==> src/rtl/fetch_pkg.sv <==
// fetch_pkg
// Shared definitions for the instruction fetch front-end.
//   XLEN          : address/PC width
//   ILEN          : instruction word width
//   INSTR_NOP     : canonical NOP (addi x0,x0,0) shown to decode during reset
//   fetch_entry_t : one prefetch FIFO record {instruction, pc}
package fetch_pkg;

    localparam int XLEN = 32;
    localparam int ILEN = 32;
    localparam logic [ILEN-1:0] INSTR_NOP = 32'h0000_0013;

    typedef struct packed {
        logic [ILEN-1:0] instr;
        logic [XLEN-1:0] pc;
    } fetch_entry_t;

endpackage

==> src/rtl/fetch_fifo.sv <==
// fetch_fifo
// Synchronous prefetch FIFO of fetch_entry_t records.
// Ports:
//   clk, reset      : rising-edge clock, synchronous active-high reset
//   push, din       : write request and the record to store
//   pop, dout       : read request and the record at the head
//   flush           : discard all entries; wins over a same-cycle push
//   full, empty     : occupancy flags
//   count           : number of valid entries (0..DEPTH)
module fetch_fifo
    import fetch_pkg::*;
#(
    parameter int DEPTH = 4
) (
    input  logic                     clk,
    input  logic                     reset,
    input  logic                     push,
    input  fetch_entry_t             din,
    input  logic                     pop,
    output fetch_entry_t             dout,
    input  logic                     flush,
    output logic                     full,
    output logic                     empty,
    output logic [$clog2(DEPTH):0]   count
);

    localparam int AW = $clog2(DEPTH);

    logic [AW-1:0] wr_ptr;
    logic [AW-1:0] rd_ptr;
    fetch_entry_t  mem [DEPTH];
    logic          do_push;
    logic          do_pop;

    assign full    = (count == (AW+1)'(DEPTH));
    assign empty   = (count == '0);
    assign do_pop  = pop && !empty;
    assign do_push = push && (!full || do_pop);
    assign dout    = mem[rd_ptr];

    // Pointer and occupancy bookkeeping. Pointers are exactly AW bits so
    // they wrap on their own at DEPTH; count carries the extra bit needed
    // to tell full from empty. A flush simply rewinds everything, which is
    // why it overrides any push arriving in the same cycle.
    always_ff @(posedge clk) begin
        if (reset || flush) begin
            wr_ptr <= '0;
            rd_ptr <= '0;
            count  <= '0;
        end else begin
            if (do_push) begin
                wr_ptr <= wr_ptr + AW'(1);
            end
            if (do_pop) begin
                rd_ptr <= rd_ptr + AW'(1);
            end
            count <= count + {{AW{1'b0}}, do_push} - {{AW{1'b0}}, do_pop};
        end
    end

    // Storage array. It needs no reset because nothing is read from a slot
    // until count says it has been written.
    always_ff @(posedge clk) begin
        if (do_push && !flush && !reset) begin
            mem[wr_ptr] <= din;
        end
    end

endmodule

==> src/rtl/instr_fetch_queue.sv <==
// instr_fetch_queue
// Fetch front-end: owns the fetch PC, issues word requests to a synchronous
// instruction memory (data back one cycle later), buffers the returned
// words in a prefetch FIFO and presents {instruction, pc} to decode over a
// valid/ready handshake. A redirect from execute flushes and refetches.
// Ports:
//   clk, reset                 : rising-edge clock, synchronous active-high reset
//   iaddr, imem_req            : memory request address (word-aligned) and valid
//   idata                      : memory data for last cycle's request
//   redirect_valid/redirect_pc : taken branch/jump and its target
//   dec_valid, dec_ready       : decode handshake
//   dec_instr, pc              : instruction and PC at the FIFO head
module instr_fetch_queue #(
    parameter int               DEPTH    = 4,
    parameter int               XLEN     = 32,
    parameter logic [XLEN-1:0]  RESET_PC = 32'h0000_0000
) (
    input  logic             clk,
    input  logic             reset,
    output logic [XLEN-1:0]  iaddr,
    output logic             imem_req,
    input  logic [31:0]      idata,
    input  logic             redirect_valid,
    input  logic [XLEN-1:0]  redirect_pc,
    output logic             dec_valid,
    input  logic             dec_ready,
    output logic [31:0]      dec_instr,
    output logic [XLEN-1:0]  pc
);

    import fetch_pkg::*;

    localparam int CW = $clog2(DEPTH) + 1;
    localparam logic [XLEN-1:0] RESET_PC_ALIGNED = RESET_PC & ~XLEN'(3);

    logic [XLEN-1:0] fpc;
    logic [XLEN-1:0] req_pc;
    logic            inflight;
    logic [CW-1:0]   fifo_count;
    logic [CW:0]     occupancy;
    logic            fifo_full;
    logic            fifo_empty;
    logic            fifo_pop;
    fetch_entry_t    push_entry;
    fetch_entry_t    head;
    fetch_entry_t    last_entry;

    // Buffered entries plus the one response still on its way must fit in
    // the FIFO, otherwise a returning word would have nowhere to land.
    assign occupancy  = {1'b0, fifo_count} + {{CW{1'b0}}, inflight};
    assign imem_req   = !reset && !redirect_valid && !fifo_full
                        && (occupancy < (CW+1)'(DEPTH));
    assign iaddr      = fpc;
    assign dec_valid  = !reset && !fifo_empty;
    assign fifo_pop   = dec_valid && dec_ready;
    assign push_entry = '{instr: idata, pc: req_pc};

    fetch_fifo #(
        .DEPTH (DEPTH)
    ) u_fifo (
        .clk   (clk),
        .reset (reset),
        .push  (inflight),
        .din   (push_entry),
        .pop   (fifo_pop),
        .dout  (head),
        .flush (redirect_valid),
        .full  (fifo_full),
        .empty (fifo_empty),
        .count (fifo_count)
    );

    // Fetch PC. A redirect overrides sequential advance, and back-to-back
    // redirects naturally let the latest target stand. Low address bits are
    // cleared so requests are always word-aligned; the +4 wraps at 2^XLEN.
    always_ff @(posedge clk) begin
        if (reset) begin
            fpc <= RESET_PC_ALIGNED;
        end else if (redirect_valid) begin
            fpc <= redirect_pc & ~XLEN'(3);
        end else if (imem_req) begin
            fpc <= fpc + XLEN'(4);
        end
    end

    // Response tracking. inflight marks that idata this cycle belongs to a
    // request, and req_pc remembers which address it was. A redirect drops
    // imem_req, so nothing is marked in flight past the flush, and the
    // response landing in the redirect cycle itself is discarded by the
    // FIFO flush taking priority over the push.
    always_ff @(posedge clk) begin
        if (reset) begin
            inflight <= 1'b0;
            req_pc   <= RESET_PC_ALIGNED;
        end else begin
            inflight <= imem_req;
            req_pc   <= fpc;
        end
    end

    // Copy of the most recently delivered entry so the decode outputs keep
    // their last value while the FIFO is empty instead of showing whatever
    // stale slot the read pointer now points at.
    always_ff @(posedge clk) begin
        if (reset) begin
            last_entry <= '{instr: INSTR_NOP, pc: RESET_PC_ALIGNED};
        end else if (fifo_pop) begin
            last_entry <= head;
        end
    end

    // Decode-facing data: a NOP at the reset PC while in reset, the live
    // head when something is buffered, otherwise the last delivered entry.
    always_comb begin
        dec_instr = INSTR_NOP;
        pc        = RESET_PC_ALIGNED;
        if (!reset) begin
            if (fifo_empty) begin
                dec_instr = last_entry.instr;
                pc        = last_entry.pc;
            end else begin
                dec_instr = head.instr;
                pc        = head.pc;
            end
        end
    end

endmodule

==> config.mk <==
export PLATFORM = asap7
export DESIGN_NAME = instr_fetch_queue
export DESIGN_NICKNAME = d
export VERILOG_FILES = /design/src/rtl/fetch_pkg.sv /design/src/rtl/fetch_fifo.sv /design/src/rtl/instr_fetch_queue.sv
export SDC_FILE = /design/constraint.sdc
export NUM_CORES = 1
export LEC_CHECK = 0
export BUFFER_PORTS_ARGS = -buffer_cell BUFx3_ASAP7_75t_R
export CAP_MARGIN = 0
export CORE_MARGIN = 1
export CORE_UTILIZATION = 54
export CORNER = TC
export DETAILED_ROUTE_END_ITERATION = 7
export GPL_ROUTABILITY_DRIVEN = 0
export PLACE_DENSITY = 0.83
export SKIP_CTS_REPAIR_TIMING = 1
export SYNTH_ARGS = -nofsm -noshare
export SYNTH_HDL_FRONTEND = slang
export SYNTH_SLANG_ARGS = --single-unit
==> constraint.sdc <==
# times in ps, capacitances in fF
create_clock -name clk -period 290 [get_ports clk]
set_input_delay 14.5 -clock clk [delete_from_list [all_inputs] [get_ports clk]]
set_output_delay 14.5 -clock clk [all_outputs]
set_load 1 [all_outputs]
# After elaboration in Yosys (flattened, before gate mapping)

Memory sizes are Yosys's and may differ from the RTL's. A register that Yosys moved wholly into a read port is not among the register bits.
Index checks and enable logic that the tools add are counted.

$add $sub $neg: 6
Order comparisons: 1
Eq/ne operators: 1
Muxes and demuxes: 10
Reduce and logical (&&, ||, !) cells: 18

Operators with widths:

| kind                                                                          | count |
|---|---|
| 32-bit two-way mux                                                            | 6 |
| 32-bit by 3-bit adder with 32-bit output (second input constant)              | 1 |
| 1-bit logical AND                                                             | 9 |
| 2-bit by 1-bit adder with 2-bit output (second input constant)                | 2 |
| 3-bit by 1-bit adder with 4-bit output                                        | 1 |
| 1-bit zero test                                                               | 4 |
| 4-bit by 3-bit less-than comparator with 1-bit output (second input constant) | 1 |
| 2-bit two-way mux                                                             | 2 |
| 3-bit by 1-bit adder with 3-bit output                                        | 1 |
| 3-bit equality test (second input constant)                                   | 1 |
| 3-bit zero test                                                               | 1 |
| 3-bit by 1-bit subtractor with 3-bit output                                   | 1 |
| 1-bit logical OR                                                              | 2 |
| 1-bit two-way mux                                                             | 2 |
| 2-bit nonzero test                                                            | 1 |
| 2-bit OR reduction                                                            | 1 |

Register bits: 136
Memory bits (writable): 256
Output and inout bits: 98
Memories kept: 1

Memory list:

| memory     | words | bits a word | read ports | clocked after Yosys merged registers in | wr ports | RTL line         | text |
|---|---|---|---|---|---|---|---|
| u_fifo.mem | 4     | 64          | 1          | 1                                       | 1        | fetch_fifo.sv:31 | `fetch_entry_t mem [DEPTH];` |

# Logic depth before layout (Yosys ltp)

Depth in word-level cells: 11
Gate-level depth with buffers: 10
Gate-level depth less buffers: 8

# By module

A second synthesis with hierarchy kept.

Cells, all modules: 2,127
Area total of the unflattened synthesis: 273.010 sq um

Modules (own cells, without submodules):

| module            | instances | cells an instance | area an instance (sq um) | sequential area each (sq um) |
|---|---|---|---|---|
| fetch_fifo        | 1         | 1,399             | 180.515                  | 77.274 |
| instr_fetch_queue | 1         | 728               | 92.496                   | 36.450 |

# Worst setup path after synthesis

No wires, ideal clock.

Path type: flip-flop to flip-flop
Start point: reg u_fifo.count[1]
End point: reg u_fifo.count[2]
Arrival time: 311.2 ps
Required time: 272.7 ps
Path slack: -38.5 ps
Cell stages (with the launch flop): 11
Buffers on the path: 2
Cell sequence: DFFHQNx1 BUFx2 NAND3x1 AND3x1 BUFx2 NAND2x1 AOI21x1 FAx1 XNOR2x2 XNOR2x2 AND2x2

Longest elaborated chain between the ends: 9

Ends and longest elaborated chain:

| element                                         | RTL line                                  | text |
|---|---|---|
| start: declaration                              | fetch_fifo.sv:24                          | `output logic [$clog2(DEPTH):0] count` |
| start signal: assignment                        | fetch_fifo.sv:57                          | `count <= count + {{AW{1'b0}}, do_push} - {{AW{1'b0}}, do_pop};` |
| 3-bit zero test                                 | fetch_fifo.sv:36                          | `assign empty = (count == '0);` |
| 1-bit zero test                                 | fetch_fifo.sv:37, instr_fetch_queue.sv:54 |  |
| 1-bit logical AND                               | instr_fetch_queue.sv:54                   | `assign dec_valid = !reset && !fifo_empty;` |
| 1-bit logical AND                               | instr_fetch_queue.sv:55                   | `assign fifo_pop = dec_valid && dec_ready;` |
| 1-bit logical AND                               | fetch_fifo.sv:37                          | `assign do_pop = pop && !empty;` |
| 1-bit logical OR                                | fetch_fifo.sv:38                          | `assign do_push = push && (!full \|\| do_pop);` |
| 1-bit logical AND                               | fetch_fifo.sv:38                          |  |
| 3-bit by 1-bit adder with 3-bit output          | fetch_fifo.sv:57                          |  |
| 3-bit by 1-bit subtractor with 3-bit output (*) | fetch_fifo.sv:57                          |  |

Mark *: on every way between the ends. The rest lies on a longest branch, timed or not.
A chain may end at the register's enable or synchronous reset.

==> summary.txt <==
Synthesis
  • Share of the yosys chip area belonging to registers: 0.433
  • Cells after synthesis: 2009
  • Mapped Area: 256 um2
  • Total of flip-flops plus latches after synthesis: 380
  • Most numerous cell types in the synthesized netlist: 380 x DFFHQNx1, 263 x AO21x1, 253 x NAND2x1, 188 x OA211x2, 175 x NOR2x1
  • Leading post-synthesis cells by cell area: DFFHQNx1 43%, AO21x1 9.0%, NAND2x1 8.7%
  • Leading cell type by number of instances after synthesis: DFFHQNx1
  • Unique cell type count in the Yosys netlist: 32
  • Top cell type's share of synthesized area: 0.433
  • Count of yosys warnings during synthesis: 1
  • Post-synthesis area per instance: 0.127 um2
  • Most instantiated flip-flop cell in the synthesis netlist: DFFHQNx1
  • Ys async rst share: 0
  • Top cell type by total area after synthesis: DFFHQNx1

Hold path
  • Number of cells on the worst hold path: 5
  • Kind of path behind the tightest hold check: in2reg
  • Hold worst-path end: u_fifo.mem[1][37]
  • Hold Path Origin: idata[5]

Timing
  • Number of max-slew violations in the final report: 0
  • Post-route worst setup slack: -91.0 ps
  • Number of hold-slack violations in the final timing report: 0
  • Actual transition at the worst max-transition pin: 161 ps
  • # setup viols final: 85
  • Layout Skew: 8.76 ps
  • Crit path time final: 381 ps
  • Setup repair after global routing missed its margin: true
  • Crit share post-route: 1.31
  • Fmax: 2620 MHz
  • Worst-case headroom to the max-slew limit: 0.496

Run status
  • Violations in the final reports: setup timing
  • Status: complete, but fails checks

Clocking
  • CTS buffer count: 20
  • Clock tree from TritonCTS: done
  • Clock tree root driver cell: BUFx8
  • Buffer levels on the longest clock path: 3
  • Post-CTS clock slew at the launch and capture registers of the worst setup and hold paths: 19 ps
  • Count of clock tree sinks: 380
  • Clk Latency, worst-skew pair: 90 ps
  • Count of H-tree levels built during CTS: 1

Routing
  • Via density per instance: 7.45
  • Routed WL per cell: 2.17 um
  • Highest signal layer in the routed design: M5
  • Post-DRT Antenna Nets: 0
  • Amount of wire on M4 after detailed routing: 597 um
  • Detailed Routing Iterations Pass 1: 6
  • Total length of routed wires: 5540 um
  • Detailed-routing wirelength on M2: 2070 um
  • Number of violations reported at the end of detailed-routing iteration 0: 487
  • Routed vias: 19005
  • Routed length on M3: 2760 um
  • Drt drc: 0

Pwr
  • Power per cell area: 11900 nW/um2
  • Leakage component of the power: 325 nW
  • Post-layout total power: 3.63 mW
  • Worst IR drop on VDD: 6.46 mV

Setup path
  • Worst reg2reg setup slack: -16 ps
  • Worst R2R Path Depth: 10
  • Crit-path max FO: 49
  • Sum of buffers and inverters on the critical path: 2
  • Arrival time worst endpoint: 367 ps
  • Worst r2r src: u_fifo.count[1]
  • Library cell contributing the largest single delay on the critical path: DFFHQNx3
  • Required @ worst endpoint: 276 ps
  • Family with the most delay on the worst path: compound AO/OA/AOI/OAI gates
  • Worst path max stage delay: 89 ps
  • Startpoint kind of the worst setup timing path: flop
  • Most repeated library cell on the critical path: OA211x2
  • Endpoint type of the worst setup path: output pin
  • Category of the most critical setup path: reg2out
  • Terminus of the critical flop-to-flop path: u_fifo.count[2]
  • Cells along the critical path: BUFx16f -> OA211x2 -> AO21x1 -> OA211x2 -> BUFx3

Global route
  • Largest net degree at the start of global routing: 121
  • First-pass GRT wire length: 7930 um
  • Overall Global Routing Usage: 0.105
  • Remaining global-route overflow: 0
  • Via count of the first global-routing pass: 16011

Placement
  • Post-placement setup slack: -11.5 ps
  • DP Wirelength: 3450 um
  • Count of input and output buffers: 159

Final layout
  • Antenna Cells: 0
  • Net total in the final layout: 2445
  • Signed area change from the synthesized netlist to the final layout: 19.5%
  • Proportion of layout cells with a drive suffix above 1: 0.418

Die
  • Die ar.: 564 um2
  • Die Ht: 23.8 um
  • Count of standard-cell rows: 80
  • Area of the core: 469 um2
  • Effective utilization at floorplan: 0.545
  • Die Span X: 23.8 um
  • Number of top-level design ports: 166

Flow run
  • Maxcap violations: 0
[state kept, by name (all words and copies together) (netlist names), named ones only]
signal and flops:
req_pc 30, u_fifo.wr_ptr 2, u_fifo.count 3, u_fifo.mem 248, inflight 1, last_entry 62, iaddr 30, u_fifo.rd_ptr 2
[tightest hold or removal path, cell delays in order]
cell	delay, ps
BUFx2	15
BUFx2	18
BUFx3	16
BUFx2	20
AO21x1	21
[metrics by stage]
stage,instances,setup TNS [ps],util,hold slack (ps),instance area [um2]
floorplan,2012,-145,-,22.7,256
global placement,2269,-26.0,0.587,41.3,275
detailed placement,2269,-34.4,0.587,41.6,275
CTS,2305,-5530,0.604,-58.2,283
global route,2550,-5886,0.652,0.412,306
finish,2550,-5118,0.652,0.309,306
[cells by family after synthesis]
group / share of synthesized area
AO/OA/AOI/OAI: 0.261
AND/OR/NAND/NOR: 0.220
flip-flops: 0.433
buffers and inverters: 0.0776
XOR/XNOR: 0.00690
adder cells (fa/ha/maj): 0.000798
other: 0.000171
[how the worst max path moves through the flow]
stage                     startpoint       endpoint  slack (ps)  depth (start not counted)
final                           flop         pc[14]         -91                          5
after global routing            flop   dec_instr[9]         -99                          7
after CTS                       flop  dec_instr[23]         -96                          5
after detailed placement    iaddr[6]      iaddr[16]         -11                          6
after global placement      iaddr[6]      iaddr[16]         -10                          6
after floorplan             iaddr[4]      iaddr[25]         -18                          7
[layout by cell type, fill, tap and decap left out, drive strengths merged, types with 9 or more instances in the layout]
| cell type | Yosys | layout |
|---|---|---|
| AND2 | 139 | 139 |
| AO21 | 263 | 263 |
| AOI21 | 65 | 65 |
| AO32 | 20 | 20 |
| NOR2 | 175 | 175 |
| OR3 | 19 | 19 |
| BUF | 168 | 544 |
| OR4 | 14 | 15 |
| OA211 | 188 | 188 |
| OA21 | 82 | 82 |
| NAND2 | 253 | 253 |
| XNOR2 | 9 | 9 |
| AO22 | 11 | 11 |
| OR2 | 10 | 10 |
| AND3 | 13 | 13 |
| DFFHQN | 380 | 380 |
| INV | 170 | 171 |
[power breakdown]
| group | total [mW] | leakage (nW) | switching [mW] | internal (mW) |
|---|---|---|---|---|
| Clock | 1.08 | 12.1 | 0.519 | 0.560 |
| Combinational | 0.685 | 229 | 0.294 | 0.390 |
| Sequential | 1.87 | 84.1 | 0.0885 | 1.78 |
[layout make-up]
type,instances,area (um2)
fill,2061,163
multi-input combinational,1291,126
sequential,380,111
timing repair buffer,509,48.0
clock buffer,35,7.93
inverter,170,7.49
tap,160,4.67
tie,4,0.175
clock inverter,1,0.117
[layer usage]
metal | global-route usage | vias up
M7 | 0 | -
M2 | 0.255 | 10270
M3 | 0.214 | 1202
M5 | 0.0148 | 0
M1 | - | 7413
M6 | 0 | 0
M4 | 0.0261 | 120
No activity file was read; power rests on OpenSTA's default activity.
